This design was run with modified .lib files in place of the original ASAP7 PDK's. Gate delays, capacitances and power were changed (see the excerpt below), so these are not the results of the original ASAP7. The PDK's .lef, .gds and wire RC files are unchanged.

$ cat config.mk
export PLATFORM = asap7
export DESIGN_NAME = n2t_rom_loader_flat
export DESIGN_NICKNAME = d
export VERILOG_FILES = /design/src/rtl/n2t_rom_loader_if.sv /design/src/rtl/n2t_rom_loader.sv /design/src/flat_wrapper.sv
export SDC_FILE = /design/constraint.sdc
export NUM_CORES = 1
export LEC_CHECK = 0
export BC_NLDM_LIB_FILES = /design/modified/asap7sc7p5t_AO_RVT_FF_nldm_211120.lib /design/modified/asap7sc7p5t_INVBUF_RVT_FF_nldm_220122.lib /design/modified/asap7sc7p5t_OA_RVT_FF_nldm_211120.lib /design/modified/asap7sc7p5t_SIMPLE_RVT_FF_nldm_211120.lib /design/modified/asap7sc7p5t_SEQ_RVT_FF_nldm_220123.lib
export BUFFER_PORTS_ARGS = -buffer_cell BUFx2_ASAP7_75t_R
export CAP_MARGIN = 20
export CORE_MARGIN = 0.5
export CORE_UTILIZATION = 40
export CORNER = BC
export CTS_BUF_LIST = BUFx4_ASAP7_75t_R
export CTS_CLUSTER_DIAMETER = 8
export DETAILED_ROUTE_END_ITERATION = 16
export MAX_ROUTING_LAYER = M5
export PLACE_DENSITY = 0.69
export SYNTH_ARGS = -nofsm -noshare
export SYNTH_HDL_FRONTEND = slang
export SYNTH_SLANG_ARGS = --single-unit
$ cat constraint.sdc
# times in ps, capacitances in fF
create_clock -name clk -period 1890 [get_ports clk]
set_clock_uncertainty 10 [all_clocks]
set_input_delay 378 -clock clk [delete_from_list [all_inputs] [get_ports clk]]
set_output_delay 378 -clock clk [all_outputs]
set_load 2 [all_outputs]
$ cat src/rtl/n2t_rom_loader_if.sv
// ROM write port driven by the UART bootloader: one-cycle strobe,
// word address and 16-bit instruction word.
interface n2t_rom_loader_if #(
   parameter int ADDR_W = 15
);
   logic              wr_en;
   logic [ADDR_W-1:0] wr_addr;
   logic [15:0]       wr_data;

   modport master (output wr_en, wr_addr, wr_data);
   modport slave  (input  wr_en, wr_addr, wr_data);
endinterface

$ cat src/rtl/n2t_rom_loader.sv
// UART bootloader for the Hack instruction ROM: receives A5/count/words frames,
// writes the ROM and holds the CPU in reset until a full image has landed.
// Optional trailing checksum byte is compiled in with N2T_LOADER_CHECKSUM_EN.
module n2t_rom_loader #(
   parameter int CLK_HZ      = 12000000,
   parameter int BAUD        = 115200,
   parameter int ADDR_W      = 15,
   parameter int TIMEOUT_CYC = 1200000
) (
   input  logic               clk,
   input  logic               rst,
   input  logic               uart_rx,
   n2t_rom_loader_if.master   rom,
   output logic               cpu_reset,
   output logic               done,
   output logic               err
);

   localparam int CPB       = CLK_HZ / BAUD;
   localparam int BW        = $clog2(CPB + 1);
   localparam int TW        = $clog2(TIMEOUT_CYC + 1);
   localparam logic [BW-1:0] CPB_M1  = BW'(CPB - 1);
   localparam logic [BW-1:0] HALF_M1 = BW'(CPB / 2 - 1);
   localparam logic [TW-1:0] TO_M1   = TW'(TIMEOUT_CYC - 1);
   localparam int unsigned   MAX_WORDS = 32'd1 << ADDR_W;
   localparam logic [7:0]    MAGIC   = 8'hA5;

   // ---------------------------------------------------------------- RX
   typedef enum logic [1:0] {RX_IDLE, RX_START, RX_DATA, RX_STOP} rx_state_t;

   rx_state_t       rx_state;
   logic [1:0]      rx_sync;
   logic            rx_prev;
   logic [BW-1:0]   baud_cnt;
   logic [2:0]      bit_idx;
   logic [7:0]      rx_byte;
   logic            rx_valid;
   logic            rx_ferr;

   wire rx_s = rx_sync[1];

   always_ff @(posedge clk or posedge rst) begin
      if (rst) begin
         // NOTE: synchronizer resets to the idle-high line level so no false start edge appears
         rx_sync  <= 2'b11;
         rx_prev  <= 1'b1;
         rx_state <= RX_IDLE;
         baud_cnt <= '0;
         bit_idx  <= '0;
         rx_byte  <= '0;
         rx_valid <= 1'b0;
         rx_ferr  <= 1'b0;
      end else begin
         // NOTE: non-blocking everywhere here so every flop samples pre-edge values
         rx_sync  <= {rx_sync[0], uart_rx};
         rx_prev  <= rx_s;
         rx_valid <= 1'b0;
         rx_ferr  <= 1'b0;
         case (rx_state)
            RX_IDLE: begin
               baud_cnt <= '0;
               if (rx_prev && !rx_s) rx_state <= RX_START;
            end
            RX_START: begin
               if (baud_cnt == HALF_M1) begin
                  baud_cnt <= '0;
                  bit_idx  <= '0;
                  rx_state <= rx_s ? RX_IDLE : RX_DATA;
               end else begin
                  baud_cnt <= baud_cnt + 1'b1;
               end
            end
            RX_DATA: begin
               if (baud_cnt == CPB_M1) begin
                  baud_cnt <= '0;
                  rx_byte  <= {rx_s, rx_byte[7:1]};
                  if (bit_idx == 3'd7) rx_state <= RX_STOP;
                  else                 bit_idx  <= bit_idx + 1'b1;
               end else begin
                  baud_cnt <= baud_cnt + 1'b1;
               end
            end
            RX_STOP: begin
               if (baud_cnt == CPB_M1) begin
                  baud_cnt <= '0;
                  rx_state <= RX_IDLE;
                  if (rx_s) rx_valid <= 1'b1;
                  else      rx_ferr  <= 1'b1;
               end else begin
                  baud_cnt <= baud_cnt + 1'b1;
               end
            end
            default: rx_state <= RX_IDLE;
         endcase
      end
   end

   // ---------------------------------------------------------------- loader
`ifdef N2T_LOADER_CHECKSUM_EN
   typedef enum logic [2:0] {SYNC, CNT_HI, CNT_LO, DAT_HI, DAT_LO, CHK, DONE} state_t;
   localparam state_t END_STATE = CHK;
`else
   typedef enum logic [2:0] {SYNC, CNT_HI, CNT_LO, DAT_HI, DAT_LO, DONE} state_t;
   localparam state_t END_STATE = DONE;
`endif

   state_t        state;
   logic [7:0]    count_hi;
   logic [7:0]    hi_byte;
   logic [15:0]   words_left;
   logic [TW-1:0] to_cnt;
   logic [15:0]   count_next;
   logic          in_frame;

   assign count_next = {count_hi, rx_byte};
   assign in_frame   = (state != SYNC) && (state != DONE);

`ifdef N2T_LOADER_CHECKSUM_EN
   logic [7:0] csum;

   always_ff @(posedge clk or posedge rst) begin
      if (rst)           csum <= '0;
      else if (rx_valid) csum <= (state == CNT_HI) ? rx_byte : csum + rx_byte;
   end
`endif

   always_ff @(posedge clk or posedge rst) begin
      if (rst) begin
         state       <= SYNC;
         rom.wr_en   <= 1'b0;
         rom.wr_addr <= '0;
         rom.wr_data <= '0;
         cpu_reset   <= 1'b1;
         done        <= 1'b0;
         err         <= 1'b0;
         count_hi    <= '0;
         hi_byte     <= '0;
         words_left  <= '0;
         to_cnt      <= '0;
      end else begin
         rom.wr_en <= 1'b0;
         // Address advances the cycle after each write strobe.
         if (rom.wr_en) rom.wr_addr <= rom.wr_addr + 1'b1;

         if (!in_frame || rx_valid) to_cnt <= '0;
         else                       to_cnt <= to_cnt + 1'b1;

         // DONE drives the release; a later magic byte in this cycle overrides it.
         if (state == DONE) begin
            cpu_reset <= 1'b0;
            done      <= 1'b1;
         end

         if (rx_ferr && state != DONE) begin
            err   <= 1'b1;
            state <= SYNC;
         end else if (in_frame && !rx_valid && to_cnt == TO_M1) begin
            err   <= 1'b1;
            state <= SYNC;
         end else if (rx_valid) begin
            case (state)
               SYNC, DONE: begin
                  if (rx_byte == MAGIC) begin
                     state       <= CNT_HI;
                     cpu_reset   <= 1'b1;
                     done        <= 1'b0;
                     err         <= 1'b0;
                     rom.wr_addr <= '0;
                  end
               end
               CNT_HI: begin
                  count_hi <= rx_byte;
                  state    <= CNT_LO;
               end
               CNT_LO: begin
                  words_left <= count_next;
                  if (count_next == 16'd0) begin
                     state <= END_STATE;
                  end else if (32'(count_next) > MAX_WORDS) begin
                     err   <= 1'b1;
                     state <= SYNC;
                  end else begin
                     state <= DAT_HI;
                  end
               end
               DAT_HI: begin
                  hi_byte <= rx_byte;
                  state   <= DAT_LO;
               end
               DAT_LO: begin
                  rom.wr_data <= {hi_byte, rx_byte};
                  rom.wr_en   <= 1'b1;
                  words_left  <= words_left - 1'b1;
                  state       <= (words_left == 16'd1) ? END_STATE : DAT_HI;
               end
`ifdef N2T_LOADER_CHECKSUM_EN
               CHK: begin
                  if (rx_byte == csum) begin
                     state <= DONE;
                  end else begin
                     err   <= 1'b1;
                     state <= SYNC;
                  end
               end
`endif
               default: state <= SYNC;
            endcase
         end
      end
   end

endmodule
$ cat src/flat_wrapper.sv
// flat-port wrapper written by rule: the top's interface ports become plain ports
module n2t_rom_loader_flat 
#(
   parameter int CLK_HZ      = 12000000,
   parameter int BAUD        = 115200,
   parameter int ADDR_W      = 15,
   parameter int TIMEOUT_CYC = 1200000
)
  (clk, rst, uart_rx, cpu_reset, done, err, rom_wr_en, rom_wr_addr, rom_wr_data);
  n2t_rom_loader_if #(.ADDR_W(ADDR_W)) rom_i ();
  input  logic clk;
  input  logic rst;
  input  logic uart_rx;
  output logic cpu_reset;
  output logic done;
  output logic err;
  output wire logic [$bits(rom_i.wr_en)-1:0] rom_wr_en;
  output wire logic [$bits(rom_i.wr_addr)-1:0] rom_wr_addr;
  output wire logic [$bits(rom_i.wr_data)-1:0] rom_wr_data;
  assign rom_wr_en = rom_i.wr_en;
  assign rom_wr_addr = rom_i.wr_addr;
  assign rom_wr_data = rom_i.wr_data;
  n2t_rom_loader #(.CLK_HZ(CLK_HZ), .BAUD(BAUD), .ADDR_W(ADDR_W), .TIMEOUT_CYC(TIMEOUT_CYC)) u_core (.clk(clk), .rst(rst), .uart_rx(uart_rx), .rom(rom_i), .cpu_reset(cpu_reset), .done(done), .err(err));
endmodule
$ cat asap7_excerpts/config.mk
# Excerpt of asap7/config.mk
# A value set with ?= is a default, which the design's own settings replace.
export DONT_USE_CELLS          = *x1p*_ASAP7* *xp*_ASAP7*
export DONT_USE_CELLS          += SDF* ICG*
export MIN_ROUTING_LAYER       ?= M2
export MIN_CLK_ROUTING_LAYER   ?= M4
export MAX_ROUTING_LAYER       ?= M7
$ cat asap7_excerpts/tech.lef
# Excerpt of asap7/lef/asap7_tech_1x_201209.lef
LAYER M1
  TYPE ROUTING ;
  DIRECTION VERTICAL ;
  PITCH 0.036 ;
  WIDTH 0.018 ;
END M1
LAYER M2
  TYPE ROUTING ;
  DIRECTION HORIZONTAL ;
  WIDTH 0.018 ;
  PITCH 0.045 0.036 ;
END M2
LAYER M3
  TYPE ROUTING ;
  DIRECTION VERTICAL ;
  PITCH 0.036 ;
  WIDTH 0.018 ;
END M3
LAYER M4
  TYPE ROUTING ;
  DIRECTION HORIZONTAL ;
  PITCH 0.048 ;
  WIDTH 0.024 ;
END M4
LAYER M5
  TYPE ROUTING ;
  DIRECTION VERTICAL ;
  PITCH 0.048 ;
  WIDTH 0.024 ;
END M5
LAYER M6
  TYPE ROUTING ;
  DIRECTION HORIZONTAL ;
  PITCH 0.064 ;
  WIDTH 0.032 ;
END M6
LAYER M7
  TYPE ROUTING ;
  DIRECTION VERTICAL ;
  PITCH 0.064 ;
  WIDTH 0.032 ;
  TYPE ROUTING ;
  DIRECTION VERTICAL ;
END M7
# Excerpt of asap7/lef/asap7sc7p5t_28_R_1x_220121a.lef
SITE asap7sc7p5t
  CLASS CORE ;
  SIZE 0.054 BY 0.270 ;
END asap7sc7p5t
$ cat asap7_excerpts/setRC.tcl
# Excerpt of asap7/setRC.tcl
# Resistance in kohm and capacitance in fF, per um of wire. Final timing uses extracted values instead.
set_layer_rc -layer M2 -resistance 4.62311E-02 -capacitance 1.84542E-01
set_layer_rc -layer M3 -resistance 3.63251E-02 -capacitance 1.53955E-01
set_layer_rc -layer M4 -resistance 2.03083E-02 -capacitance 1.89434E-01
set_layer_rc -layer M5 -resistance 1.93005E-02 -capacitance 1.71593E-01
set_layer_rc -layer M6 -resistance 1.18619E-02 -capacitance 1.76146E-01
set_layer_rc -layer M7 -resistance 1.25311E-02 -capacitance 1.47030E-01
set_wire_rc -signal -resistance 3.23151E-02 -capacitance 1.73323E-01
set_wire_rc -clock -resistance 5.13971E-02 -capacitance 1.44549E-01
$ cat asap7_excerpts/modified/cells.lib
/* modified .lib (not the original values) */
/* An excerpt, not the whole library; the values are the modified ones that the flow read. Cells:
   for some kinds of gate, the type with the most instances after synthesis of run 1. It also covers
   part of the worst setup path after layout of run 1. Delay tables are given for some arcs of that
   path, cut to the rows and columns near its slews and loads. The other tables are samples, cut to
   their first index points. Units and nominal conditions, the same in each file, are given once.
   Other cells, attributes and tables are omitted. */
/* /design/modified/asap7sc7p5t_AO_RVT_FF_nldm_211120.lib (modified) */
library (asap7sc7p5t_AO_RVT_FF_nldm_211120) {
  delay_model : table_lookup;
  capacitive_load_unit (1,ff);
  leakage_power_unit : "1pW";
  time_unit : "1ps";
  voltage_unit : "1V";
  nom_voltage : 0.77;
  lu_table_template (delay_template_7x7_x1) {
    variable_1 : input_net_transition;
    variable_2 : total_output_net_capacitance;
  }
  cell (AOI21x1_ASAP7_75t_R) {
    area : 0.11664;
    leakage_power () {
      value : 53.3231;
    }
    pin (Y) {
      direction : output;
      function : "(!A1 * !B) + (!A2 * !B)";
      max_capacitance : 23.04;
      timing () {
        related_pin : "A1";
        timing_sense : negative_unate;
        timing_type : combinational;
        cell_rise (delay_template_7x7_x1) {
          index_1 ("5, 10, 20");
          index_2 ("0.36, 0.72");
          values ( \
            "5.90846, 6.93433", \
            "6.83927, 7.97972", \
            "8.11276, 9.42594" \
          );
        }
      }
    }
    pin (A1) {
      direction : input;
      capacitance : 1.153;
      rise_capacitance : 1.13765;
      fall_capacitance : 1.153;
    }
    pin (A2) {
      direction : input;
      capacitance : 1.01349;
      rise_capacitance : 1.01262;
      fall_capacitance : 1.01349;
    }
    pin (B) {
      direction : input;
      capacitance : 1.15471;
      rise_capacitance : 1.15471;
      fall_capacitance : 1.15239;
    }
  }
}
/* /design/modified/asap7sc7p5t_INVBUF_RVT_FF_nldm_220122.lib (modified) */
library (asap7sc7p5t_INVBUF_RVT_FF_nldm_211120) {
  lu_table_template (delay_template_7x7_x1) {
    variable_1 : input_net_transition;
    variable_2 : total_output_net_capacitance;
  }
  cell (BUFx2_ASAP7_75t_R) {
    area : 0.0729;
    leakage_power () {
      value : 69.5829;
    }
    pin (Y) {
      direction : output;
      function : "A";
      max_capacitance : 92.16;
      timing () {
        related_pin : "A";
        timing_sense : positive_unate;
        timing_type : combinational;
        cell_rise (delay_template_7x7_x1) {
          index_1 ("20, 40");
          index_2 ("1.44, 2.88");
          values ( \
            "23.0954, 26.1903", \
            "28.1039, 31.2984" \
          );
        }
      }
    }
    pin (A) {
      direction : input;
      capacitance : 0.703991;
      rise_capacitance : 0.703991;
      fall_capacitance : 0.703581;
    }
  }
  cell (INVx1_ASAP7_75t_R) {
    area : 0.04374;
    leakage_power () {
      value : 22.179;
    }
    pin (Y) {
      direction : output;
      function : "!A";
      max_capacitance : 46.08;
      timing () {
        related_pin : "A";
        timing_sense : negative_unate;
        timing_type : combinational;
        cell_rise (delay_template_7x7_x1) {
          index_1 ("40, 80");
          index_2 ("0.72, 1.44, 2.88, 5.76");
          values ( \
            "17.2581, 22.9254, 31.9466, 45.6068", \
            "23.1962, 30.9774, 43.0029, 61.3929" \
          );
        }
      }
    }
    pin (A) {
      direction : input;
      capacitance : 0.69739;
      rise_capacitance : 0.697352;
      fall_capacitance : 0.69739;
    }
  }
}
/* /design/modified/asap7sc7p5t_OA_RVT_FF_nldm_211120.lib (modified) */
library (asap7sc7p5t_OA_RVT_FF_nldm_211120) {
  lu_table_template (delay_template_7x7_x1) {
    variable_1 : input_net_transition;
    variable_2 : total_output_net_capacitance;
  }
  cell (OA21x2_ASAP7_75t_R) {
    area : 0.10206;
    leakage_power () {
      value : 86.4269;
    }
    pin (Y) {
      direction : output;
      function : "(A1 * B) + (A2 * B)";
      max_capacitance : 92.16;
      timing () {
        related_pin : "A1";
        timing_sense : positive_unate;
        timing_type : combinational;
        cell_rise (delay_template_7x7_x1) {
          index_1 ("5, 10");
          index_2 ("1.44, 2.88");
          values ( \
            "14.0443, 16.3166", \
            "15.3566, 17.6295" \
          );
        }
      }
    }
    pin (A1) {
      direction : input;
      capacitance : 0.791497;
      rise_capacitance : 0.780954;
      fall_capacitance : 0.791497;
    }
    pin (A2) {
      direction : input;
      capacitance : 0.830067;
      rise_capacitance : 0.830067;
      fall_capacitance : 0.829979;
    }
    pin (B) {
      direction : input;
      capacitance : 0.814491;
      rise_capacitance : 0.814491;
      fall_capacitance : 0.805443;
    }
  }
}
/* /design/modified/asap7sc7p5t_SIMPLE_RVT_FF_nldm_211120.lib (modified) */
library (asap7sc7p5t_SIMPLE_RVT_FF_nldm_250407) {
  lu_table_template (delay_template_7x7) {
    variable_1 : input_net_transition;
    variable_2 : total_output_net_capacitance;
  }
  power_lut_template (power_template_7x7) {
    variable_1 : input_transition_time;
    variable_2 : total_output_net_capacitance;
  }
  cell (AND3x1_ASAP7_75t_R) {
    area : 0.08748;
    cell_leakage_power : 36.7549;
    leakage_power () {
      value : 36.7549;
    }
    pin (Y) {
      direction : output;
      function : "(A * B * C)";
      max_capacitance : 46.08;
      timing () {
        related_pin : "A";
        timing_sense : positive_unate;
        timing_type : combinational;
        cell_rise (delay_template_7x7) {
          index_1 ("5, 10");
          index_2 ("0.72, 1.44");
          values ( \
            "19.0809, 22.1821", \
            "20.6021, 23.686" \
          );
        }
      }
      internal_power () {
        related_pin : "C";
        rise_power (power_template_7x7) {
          index_1 ("5, 10");
          index_2 ("0.72, 1.44, 2.88");
          values ( \
            "0.648204, 0.665807, 0.687049", \
            "0.62909, 0.646503, 0.667811" \
          );
        }
      }
    }
    pin (A) {
      direction : input;
      capacitance : 0.56839;
      rise_capacitance : 0.567607;
      fall_capacitance : 0.56839;
    }
    pin (B) {
      direction : input;
      capacitance : 0.532829;
      rise_capacitance : 0.532829;
      fall_capacitance : 0.52311;
    }
    pin (C) {
      direction : input;
      capacitance : 0.561513;
      rise_capacitance : 0.561513;
      fall_capacitance : 0.551126;
    }
  }
  cell (NAND2x1_ASAP7_75t_R) {
    area : 0.08748;
    cell_leakage_power : 46.0044;
    leakage_power () {
      value : 46.0044;
    }
    pin (Y) {
      direction : output;
      function : "(!A) + (!B)";
      max_capacitance : 46.08;
      timing () {
        related_pin : "A";
        timing_sense : negative_unate;
        timing_type : combinational;
        cell_rise (delay_template_7x7) {
          index_1 ("5, 10");
          index_2 ("0.72, 1.44");
          values ( \
            "11.3222, 14.2455", \
            "13.7152, 16.656" \
          );
        }
      }
      internal_power () {
        related_pin : "B";
        rise_power (power_template_7x7) {
          index_1 ("5, 10, 20");
          index_2 ("0.72, 1.44, 2.88");
          values ( \
            "0.481725, 0.526681, 0.567815", \
            "0.439362, 0.478366, 0.523733", \
            "0.424385, 0.447719, 0.479023" \
          );
        }
      }
    }
    pin (A) {
      direction : input;
      capacitance : 1.3703;
      rise_capacitance : 1.3703;
      fall_capacitance : 1.32754;
    }
    pin (B) {
      direction : input;
      capacitance : 1.3723;
      rise_capacitance : 1.37025;
      fall_capacitance : 1.3723;
    }
  }
  cell (NOR2x1_ASAP7_75t_R) {
    area : 0.08748;
    cell_leakage_power : 22.4777;
    leakage_power () {
      value : 22.4777;
    }
    pin (Y) {
      direction : output;
      function : "(!A * !B)";
      max_capacitance : 46.08;
      timing () {
        related_pin : "A";
        timing_sense : negative_unate;
        timing_type : combinational;
        cell_rise (delay_template_7x7) {
          index_1 ("5, 10, 20");
          index_2 ("0.72, 1.44");
          values ( \
            "10.9831, 14.041", \
            "12.9559, 16.1114", \
            "15.4975, 19.2597" \
          );
        }
      }
    }
    pin (A) {
      direction : input;
      capacitance : 1.3618;
      rise_capacitance : 1.31594;
      fall_capacitance : 1.3618;
    }
    pin (B) {
      direction : input;
      capacitance : 1.38024;
      rise_capacitance : 1.38024;
      fall_capacitance : 1.37779;
    }
  }
  cell (OR3x1_ASAP7_75t_R) {
    area : 0.08748;
    cell_leakage_power : 38.5876;
    leakage_power () {
      value : 38.5876;
    }
    pin (Y) {
      direction : output;
      function : "(A) + (B) + (C)";
      max_capacitance : 46.08;
      timing () {
        related_pin : "A";
        timing_sense : positive_unate;
        timing_type : combinational;
        cell_rise (delay_template_7x7) {
          index_1 ("5, 10, 20");
          index_2 ("0.72, 1.44, 2.88");
          values ( \
            "15.7771, 19.0644, 25.226", \
            "17.9997, 21.2911, 27.4645", \
            "21.0355, 24.3743, 30.6322" \
          );
        }
      }
    }
    pin (A) {
      direction : input;
      capacitance : 0.660232;
      rise_capacitance : 0.660232;
      fall_capacitance : 0.658992;
    }
    pin (B) {
      direction : input;
      capacitance : 0.619319;
      rise_capacitance : 0.607475;
      fall_capacitance : 0.619319;
    }
    pin (C) {
      direction : input;
      capacitance : 0.652731;
      rise_capacitance : 0.639495;
      fall_capacitance : 0.652731;
    }
  }
  cell (TIEHIx1_ASAP7_75t_R) {
    area : 0.04374;
    cell_leakage_power : 0.639986;
    leakage_power () {
      value : 0.639986;
    }
    pin (H) {
      direction : output;
      function : "1";
    }
  }
  cell (XNOR2x2_ASAP7_75t_R) {
    area : 0.16038;
    cell_leakage_power : 84.9008;
    leakage_power () {
      value : 84.9008;
    }
    pin (Y) {
      direction : output;
      function : "(A * B) + (!A * !B)";
      max_capacitance : 92.16;
      timing () {
        related_pin : "A";
        timing_sense : non_unate;
        timing_type : combinational;
        cell_rise (delay_template_7x7) {
          index_1 ("5, 10, 20");
          index_2 ("1.44, 2.88");
          values ( \
            "35.0427, 38.8746", \
            "36.9953, 40.8363", \
            "40.4128, 44.2489" \
          );
        }
      }
    }
    pin (A) {
      direction : input;
      capacitance : 1.26622;
      rise_capacitance : 1.25872;
      fall_capacitance : 1.26622;
    }
    pin (B) {
      direction : input;
      capacitance : 1.18678;
      rise_capacitance : 1.18678;
      fall_capacitance : 1.07431;
    }
  }
}
/* /design/modified/asap7sc7p5t_SEQ_RVT_FF_nldm_220123.lib (modified) */
library (asap7sc7p5t_SEQ_RVT_FF_nldm_220123) {
  lu_table_template (delay_template_7x7) {
    variable_1 : input_net_transition;
    variable_2 : total_output_net_capacitance;
  }
  power_lut_template (passive_power_template_7x1) {
    variable_1 : input_transition_time;
  }
  cell (DFFASRHQNx1_ASAP7_75t_R) {
    area : 0.37908;
    leakage_power () {
      value : 165.884;
    }
    pin (QN) {
      direction : output;
      function : "IQN";
      max_capacitance : 46.08;
      timing () {
        related_pin : "CLK";
        timing_sense : non_unate;
        timing_type : rising_edge;
        cell_fall (delay_template_7x7) {
          index_1 ("20, 40");
          index_2 ("1.44, 2.88, 5.76");
          values ( \
            "68.0563, 77.6706, 92.3096", \
            "74.3595, 83.9598, 98.6106" \
          );
        }
      }
    }
    pin (CLK) {
      direction : input;
      capacitance : 0.518247;
      rise_capacitance : 0.518247;
      fall_capacitance : 0.518047;
      internal_power () {
        when : "(!D * !RESETN * !SETN * !QN)";
        rise_power (passive_power_template_7x1) {
          index_1 ("5, 10, 20");
          values ( \
            "0.51513, 0.507676, 0.500457" \
          );
        }
      }
    }
    pin (D) {
      direction : input;
      capacitance : 0.642132;
      rise_capacitance : 0.642132;
      fall_capacitance : 0.639126;
    }
    pin (RESETN) {
      direction : input;
      capacitance : 0.826996;
      rise_capacitance : 0.826996;
      fall_capacitance : 0.824312;
    }
    pin (SETN) {
      direction : input;
      capacitance : 1.19939;
      rise_capacitance : 1.19697;
      fall_capacitance : 1.19939;
    }
    ff (IQN,IQNN) {
      clear : "!SETN";
      clocked_on : "CLK";
      next_state : "!D";
      preset : "!RESETN";
    }
  }
}
# results with the modified .lib
# After elaboration in Yosys (flattened, before gate mapping)
# Index checks and enable logic that the tools add are counted.
[op_classes]
n_lt_le_gt_ge = 1
div = 0
n_mux = 59
mul = 0
bitwise = 2
shift = 0
reduce_logical = 28
n_addsub = 5
n_eq_ne = 24
[ops]
columns = ["operator", "count"]
rows = [
  ["two-way mux 15 bit", 6],
  ["one-hot mux 16 bit (2 select lines)", 1],
  ["two-way mux 1 bit", 28],
  ["two-way mux 3 bit", 9],
  ["adder 21 x 1 -> 21 bit, second input constant", 1],
  ["equality test 21 bit, second input constant", 1],
  ["two-way mux 21 bit", 1],
  ["one-hot mux 7 bit (3 select lines)", 1],
  ["AND reduction 4 bit", 5],
  ["equality test 16 x 1 -> 1 bit, second input constant", 1],
  ["> comparator 16 bit, second input constant", 1],
  ["zero test 16 bit", 1],
  ["subtractor 16 x 1 -> 16 bit, second input constant", 1],
  ["adder 15 x 1 -> 15 bit, second input constant", 1],
  ["one-hot mux 3 bit (5 select lines)", 1],
  ["two-way mux 2 bit", 7],
  ["two-way mux 7 bit", 2],
  ["!= test 2 x 1 -> 1 bit, second input constant", 5],
  ["AND reduction 5 bit", 2],
  ["equality test 3 bit, second input constant", 3],
  ["equality test 8 bit, second input constant", 1],
  ["!= test 4 x 1 -> 1 bit, second input constant", 2],
  ["one-hot mux 2 bit (4 select lines)", 1],
  ["adder 7 x 1 -> 7 bit, second input constant", 1],
  ["23 further kinds", 36],
]
[word_totals]
word_cells = 138
latch_bits = 0
mem_count = 0
ramBits = 0
reg_bits = 116
output_inout_bits = 35
romBits = 0
inputBits = 3

# Depth between registers and ports, before layout
# Gate-level depths: netlist of run 1.
[logic_depth]
depth_word = 7
ltp_mapped = 9
ltp_nobuf = 5

# Worst setup path before layout of run 1
# OpenSTA, ideal clock, no wires.
[synth_path]
path_type = "register -> output"
from = "register, netlist name u_core.rom.wr_addr[4]"
to = "output port rom_wr_addr[4]"
path_stages_with_launch = 2
required_time_ps = 1502.0
n_path_buf = 0
slack_ps = 1394.2
arrival_time_ps = 107.8
path_cell_list = "DFFASRHQNx1 > INVx1"
[synth_lines]
columns = ["element", "line_no", "text"]
rows = [
  ["end, declared", "flat_wrapper.sv:18", "output wire logic [$bits(rom_i.wr_addr)-1:0] rom_wr_addr;"],
]
# No word-level cell between the ends.

# Worst setup path after layout of run 1
[layout_path]
from = "register, netlist name u_core.rom.wr_addr[4]"
to = "output port rom_wr_addr[4]"
# No word-level cell between the ends.

# Cells and area after synthesis of run 1, for the excerpt's cell types
[synth_cell_usage]
columns = ["cell_type", "count", "area_um2"]
rows = [
  ["DFFASRHQNx1", 116, 43.973],
  ["INVx1", 69, 3.018],
  ["NAND2x1", 63, 5.511],
  ["AND3x1", 46, 4.024],
  ["OA21x2", 34, 3.470],
  ["BUFx2", 27, 1.968],
  ["AOI21x1", 26, 3.033],
  ["OR3x1", 26, 2.274],
  ["NOR2x1", 8, 0.700],
  ["XNOR2x2", 6, 0.962],
  ["TIEHIx1", 1, 0.044],
  ["other types (24)", 165, 17.496],
  ["total", 587, 86.474],
]

# Slew, load and delay along the final worst setup path of run 1
# Extracted parasitics: loads include the wires, and delays are computed at the effective capacitance, not at the whole load.
[layout_path_start]
path_type = "register -> output"
launch_clock_arrival_ps = 77.8
[layout_arcs]
columns = ["cell_type", "arc", "edge_in_out", "wire_delay_in_ps", "input_slew_ps", "load_cap_fF", "arc_delay_ps", "out_arrival_ps"]
rows = [
  ["DFFASRHQNx1", "CLK to QN", "rise to fall", 0.0, 20.0, 3.82, 82.3, 160.1],
  ["INVx1", "A to Y", "fall to rise", 0.2, 49.3, 2.26, 30.2, 190.6],
  ["BUFx2", "A to Y", "rise to rise", 0.2, 37.8, 2.15, 29.1, 219.8],
]
[layout_capture]
arrival_time_ps = 220.0
required_time_ps = 1502.0
slack_ps = 1282.0

# results with the modified .lib
==> results of run 1 <==
[stage by stage]
step	hold slack (ps)	total power [mW]
6_report	44.7	0.196
3_5_place_dp	44.0	0.116
2_1_floorplan	39.0	0.115
5_1_grt	46.5	0.201
3_3_place_gp	43.3	0.116
4_1_cts	44.4	0.197
[cell type report]
class,instances,area (µm²)
Fill cell,1099,115
Sequential cell,116,44.0
Multi-Input combinational cell,373,37.4
Tie cell,116,5.07
Tap cell,108,3.15
Inverter,69,3.06
Timing Repair Buffer,40,2.96
Clock buffer,17,1.74
Clock inverter,15,0.962
[sequential cells by signal, summed over array words and instances, names as in the netlist, 2 cells and up]
name	flops
u_core.baud_cnt	7
u_core.rom.wr_data	16
u_core.rx_sync	2
u_core.rom.wr_addr	15
u_core.bit_idx	3
u_core.count_hi	8
u_core.words_left	16
u_core.rx_byte	8
u_core.hi_byte	8
u_core.state	3
u_core.rx_state	2
u_core.to_cnt	21
[worst reg2reg max path: cells and delay by family, from the launching register on]
family / cells / stage delay (ps)
AND/OR/NAND/NOR: 4 / 256
flip-flops: 1 / 90
XOR/XNOR: 1 / 48
[cells by family after synthesis]
kind of cell           after synthesis
flip-flops                         116
XOR/XNOR                            12
buffers and inverters               97
AND/OR/NAND/NOR                    231
other                                1
AO/OA/AOI/OAI                      130
[layout by cell type (no fill, tap or decap), types with 3 or more instances in the layout]
master / synthesis / routed
AND4x1: 13 / 13
XOR2x2: 5 / 5
INVx4: 0 / 3
AND2x2: 34 / 34
TIEHIx1: 1 / 116
NAND2x1: 63 / 63
AOI21x1: 26 / 26
INVx2: 0 / 5
AO21x1: 26 / 26
BUFx4: 0 / 17
AND3x1: 46 / 46
OR3x1: 26 / 26
BUFx2: 27 / 37
INVx3: 0 / 3
OR4x1: 10 / 10
INVx1: 69 / 72
XNOR2x2: 6 / 6
AO22x1: 5 / 5
OR5x1: 6 / 6
BUFx3: 1 / 3
OAI22x1: 5 / 5
OR2x2: 14 / 14
OA211x2: 4 / 4
DFFASRHQNx1: 116 / 116
OA21x2: 34 / 34
OAI21x1: 15 / 15
NOR2x1: 8 / 8
AO32x1: 8 / 8
AND5x1: 6 / 6
[worst paths after layout]
check                                           start               endpoint  slack [ps]  cells after the start
worst max-delay path            u_core.rom.wr_addr[4]         rom_wr_addr[4]        1282                      2
worst min-delay path                u_core.rx_sync[0]      u_core.rx_sync[1]          45                      1
worst max register to register       u_core.to_cnt[0]      u_core.to_cnt[14]        1468                      5
worst min register to register      u_core.rx_sync[0]      u_core.rx_sync[1]          45                      1
max in group asynchronous                         rst      u_core.rx_sync[0]        1357                      3
min in group asynchronous                         rst  u_core.rom.wr_addr[8]         317                      2
[where the power goes]
part	total (mW)	internal [mW]	switching, mW
registers	0.0895	0.0846	0.00486
logic	0.0236	0.0118	0.0117
clock network	0.0829	0.0459	0.0370
[per-layer routing]
layer / global-route usage (%) / wire, µm
M6: - / 0
M2: 17.5 / 585
M5: 1.76 / 23
M7: - / 0
M3: 14.7 / 729
M4: 1.93 / 91
==> summary.txt, run 1 <==
CTS
  – Post-CTS setup buffers: 0
  – Num CTS Buffers: 17
  – Worst-path clk slew: about 21 ps
  – Post-CTS Hold Buffers: 0
  – CTS tree: done
  – Clock sink total: 116
  – Maximum clock path buffer count: 2
  – CTS root buf: BUFx4
  – Clock Latency Late Sink: between 70 and 80 ps
  – Post-CTS sizing: 0
  – H-tree depth: 4

Synth
  – Main synth FF type: DFFASRHQNx1
  – Xor/xnor cell area share of the yosys netlist: 2.24%
  – Most common cell in the netlist: DFFASRHQNx1
  – Main combinational cell family by area after synthesis: simple AND/OR/NAND/NOR gates
  – Mapped Cells: slightly below 600
  – Register area share after synthesis: around half
  – Simple-gate share of the synthesized area: 24.4%
  – Avg Cell Area, Syn: 0.147 µm²
  – Post-synth top cells: DFFASRHQNx1 (116), INVx1 (69), NAND2x1 (63), AND3x1 (46)
  – Flip-flop and latch count after synthesis: 116
  – Synth unique cells: 35
  – Largest cells by area after synthesis: DFFASRHQNx1 (51%), NAND2x1 (6.4%), AND3x1 (4.7%), OA21x2 (4.0%), AOI21x1 (3.5%)
  – Netlist Area Pre-Place: 86.5 µm²
  – Area leader, netlist: DFFASRHQNx1
  – Ys Warns: 1
  – Post-synth ARST share: between 90% and 100%
  – Post-synth top area share: around 51%
  – Compound-gate portion of the synthesized area: ~17%
  – Synthesized-area fraction occupied by adder cells: 0%

Place
  – Routability cong.: 0.567
  – # port buffers: 37
  – Post-placement cell count: 822
  – DP Area: 95.6 µm²
  – Hpwl dp: approximately 1000 µm
  – Worst slack at placement: 1278 ps

Critical path
  – Worst Path Arrival: 220 ps
  – Req. time, crit path: 1502 ps
  – CP Buf/Inv Count: 2
  – Crit path largest cell delay: 82 ps
  – Crit. End Element: output port
  – Crit-path leading delay family: flip-flops
  – CP max stage cell: DFFASRHQNx1
  – Crit-path max FO: 4
  – Setup CP Type: reg2out
  – Crit path launch type: flop
  – Critical Path, Cell by Cell: INVx1 > BUFx2

GRT
  – Largest net degree at the start of global routing: 77
  – GRT overflow: 0
  – Global-route wire length before repair: 2370 µm
  – Number of global-route vias before repair: a little over 5,000
  – GRT Overall Usage: a little under a tenth

Timing
  – Final worst slack: 1282 ps
  – # setup viols final: 0
  – Final min period: ~610 ps
  – Relative slew margins: 37.2%
  – Tcrit/Tclk final: around a third
  – Setup TNS: 0 ps
  – RSZ-0062 raised after global routing: false
  – Worst-margin pin slew: 201 ps
  – Highest clock rate: about 1.6 GHz
  – Final hold vios: 0
  – Max Slew Vio Count: 0

Drt
  – # DRC: 0
  – First DRT Iteration DRCs: 206
  – Wire length per cell: ~1.7 µm
  – DR vias: 5,691
  – 1st-pass router iterations: 4
  – Via/cell ratio: 6.66
  – Post-DRT Antenna Nets: 0
  – Routed WL: 1430 µm

Layout
  – Diodes inserted: 0
  – Fin area: 98.3 µm²
  – Post-layout util: 46.1%
  – Fin cells: 854
  – Fraction of layout cells with a size suffix above 1: 23.1%
  – Area delta synth->final: 13.7%
  – Final nets: 736

Outcome
  – Status: finished clean

Run
  – Max-cap violations: 0

Worst hold path
  – Hold crit path type: reg2reg

Floorplanning
  – Die area: between 200 and 250 µm²
  – Die width: 15.7 µm
  – Core Region: 213 µm²
  – Die Ht: 15.7 µm
  – I/O pins: 38
  – FP Rows: 54
  – Initial Util: 40.5%

Power and ir drop
  – Pwr dens: 1990 nW/µm²
  – Worst vdd ir: 0.000575 V
  – Leak Pwr: between 30 and 40 nW
Note: power is estimated with default switching activity, not from simulation.
==> inputs of run 2 (changes only) <==
--- a/config.mk
+++ b/config.mk
@@ -15,7 +15,7 @@
 export CTS_CLUSTER_DIAMETER = 8
 export DETAILED_ROUTE_END_ITERATION = 16
 export MAX_ROUTING_LAYER = M5
-export PLACE_DENSITY = 0.69
+export PLACE_DENSITY = 0.71
 export SYNTH_ARGS = -nofsm -noshare
 export SYNTH_HDL_FRONTEND = slang
 export SYNTH_SLANG_ARGS = --single-unit
==> constraint.sdc (replaced) <==
# times in ps, capacitances in fF
create_clock -name clk -period 556 [get_ports clk]
set_clock_uncertainty 10 [all_clocks]
set_input_delay 111.2 -clock clk [delete_from_list [all_inputs] [get_ports clk]]
set_output_delay 111.2 -clock clk [all_outputs]
set_load 2 [all_outputs]
# results with the modified .lib
==> summary.txt, run 2 (same netlist as run 1, synthesis figures left out) <==
Drt
  – 1st-pass router iterations: 4 (unchanged)
  – Via/cell ratio: 6.64 (-0.43%)
  – Routed WL: 1440 µm (+0.84%)
  – First DRT Iteration DRCs: 120 (-42%)
  – DR vias: 5,660 (-0.54%)
  – Post-DRT Antenna Nets: 0 (unchanged)
  – # DRC: 0 (unchanged)
  – Wire length per cell: 1.69 µm (+0.96%)

Power and ir drop
  – Pwr dens: 6770 nW/µm² (+240%)
  – Leak Pwr: 33.3 nW (about the same)
  – Worst vdd ir: 0.00242 V (+320%)

Timing
  – Worst-margin pin slew: 209 ps (+8.05 ps)
  – RSZ-0062 raised after global routing: false
  – Relative slew margins: 34.7% (-2.5 points)
  – Setup TNS: 0 ps (unchanged)
  – Hold_ws: 16.3 ps (-28.5 ps)
  – Highest clock rate: between 2 and 2.5 GHz
  – # setup viols final: 0 (unchanged)
  – Tcrit/Tclk final: 74.2%
  – Final min period: 412 ps
  – Max Slew Vio Count: 0 (unchanged)
  – Final hold vios: 0 (unchanged)

GRT
  – Largest net degree at the start of global routing: 79 (+2.6%)
  – Number of global-route vias before repair: 5,036 (-1.7%)
  – GRT Overall Usage: 9.66% (+0.15 points)
  – Global-route wire length before repair: 2380 µm (+0.55%)
  – GRT overflow: 0 (unchanged)

Worst hold path
  – Hold crit path type: in2reg
  – End of the worst hold path: u_core.rx_sync[0]
  – Hold path cells: 1 (unchanged)
  – Hold Startpoint: uart_rx

Critical path
  – Req. time, crit path: 609 ps (-893 ps)
  – Worst Path Arrival: 465 ps (+245 ps)
  – Crit-path max FO: 7 (+3)
  – Setup CP Type: reg2reg
  – Reg2reg start: u_core.to_cnt[0]
  – Reg2Reg Depth: 5 (unchanged)
  – Crit path launch type: flop
  – Crit. End Element: flop
  – R2R setup slack: 144 ps (-1324 ps)
  – Worst reg2reg endpoint: u_core.to_cnt[14]

Floorplanning
  – Die width: 15.7 µm (unchanged)
  – I/O pins: 38 (unchanged)
  – Core Region: 213 µm² (unchanged)
  – Die area: 247 µm² (unchanged)
  – Initial Util: 40.5% (unchanged)
  – FP Rows: 54 (unchanged)
  – Die Ht: 15.7 µm (unchanged)

Layout
  – Largest register FFs: 21 (unchanged)
  – Leading cell types in the layout, fill and taps excluded: DFFASRHQNx1 (116), TIEHIx1 (116), INVx1 (71), NAND2x1 (63), AND3x1 (46)
  – Final nets: 736 (unchanged)
  – Fillcell total: 1,094 (-0.45%)
  – Area of the multi-input gates: 37.4 µm² (unchanged)
  – Fin cells: 853 (-0.12%)
  – Top flop regs: u_core.to_cnt x21, u_core.rom.wr_data x16, u_core.words_left x16
  – Diodes inserted: 0 (unchanged)
  – Area delta synth->final: 13.7% (about the same)
  – Fraction of layout cells with a size suffix above 1: 23.1% (+0.031 points)
  – Largest Register: u_core.to_cnt
  – Reg area: 44.0 µm² (unchanged)

CTS
  – Clock Latency Late Sink: 79 ps (about the same)
  – Post-CTS sizing: 0 (unchanged)
  – Maximum clock path buffer count: 2 (unchanged)
  – CTS root buf: BUFx4
  – H-tree depth: 4 (unchanged)
  – Num CTS Buffers: 17 (unchanged)
  – Worst-path clk slew: 22 ps (about the same)
  – Clock sink total: 116 (unchanged)
  – Post-CTS setup buffers: 0 (unchanged)
  – Post-CTS Hold Buffers: 0 (unchanged)
  – CTS tree: done

Place
  – # port buffers: 37 (unchanged)
  – Hpwl dp: 997 µm (+0.17%)
  – Post-placement cell count: 822 (unchanged)
  – Routability cong.: 0.572 (+0.79%)

Outcome
  – Status: finished clean

Run
  – Max-cap violations: 0 (unchanged)
## run 2: power by group
part | internal (mW) | switching (mW)
clock network | 0.155 | 0.125
logic | 0.0406 | 0.0405
registers | 0.288 | 0.0162
total | 0.484 | 0.181
## run 2: worst max path at each step
stage / startpoint / to / slack (ps) / cells after the start
finish: u_core.to_cnt[0] / u_core.to_cnt[14] / 144 / 5
global placement: u_core.to_cnt[0] / u_core.to_cnt[14] / 150 / 5
floorplan: u_core.to_cnt[0] / u_core.to_cnt[14] / 167 / 6
CTS: u_core.to_cnt[0] / u_core.to_cnt[14] / 145 / 5
detailed placement: u_core.to_cnt[0] / u_core.to_cnt[14] / 148 / 5
global route: u_core.to_cnt[0] / u_core.to_cnt[14] / 135 / 5
## run 2: critical path, stage by stage, from the launching register on
cell and delay [ps]:
DFFASRHQNx1 88, OR5x1 89, OR5x2 86, OR3x2 56, XOR2x2 47, AND2x2 18
## run 2: per-layer routing
metal	track usage, %	wire [µm]
M2	18.4	590
M3	14.5	724
M4	1.56	98
M5	2.11	28
M6	-	0
M7	-	0
## run 2: stage by stage
stage / util [%] / area, µm² / power (mW) / setup slack (ps)
finish: 46.1 / 98.3 / 0.665 / 144
detailed placement: 44.8 / 95.7 / 0.394 / 148
global route: 46.1 / 98.3 / 0.683 / 135
CTS: 46.1 / 98.3 / 0.668 / 145
global placement: 44.8 / 95.7 / 0.393 / 150
floorplan: - / 91.5 / 0.389 / 167
## run 2: final cells by class
| cell class | count | area share, % |
|---|---|---|
| clock buffer | 17 | 1.77 |
| multi-input combinational | 373 | 38.0 |
| tap | 108 | 3.20 |
| sequential | 116 | 44.7 |
| clock inverter | 14 | 0.905 |
| tie | 116 | 5.16 |
| timing repair buffer | 40 | 3.07 |
| inverter | 69 | 3.12 |
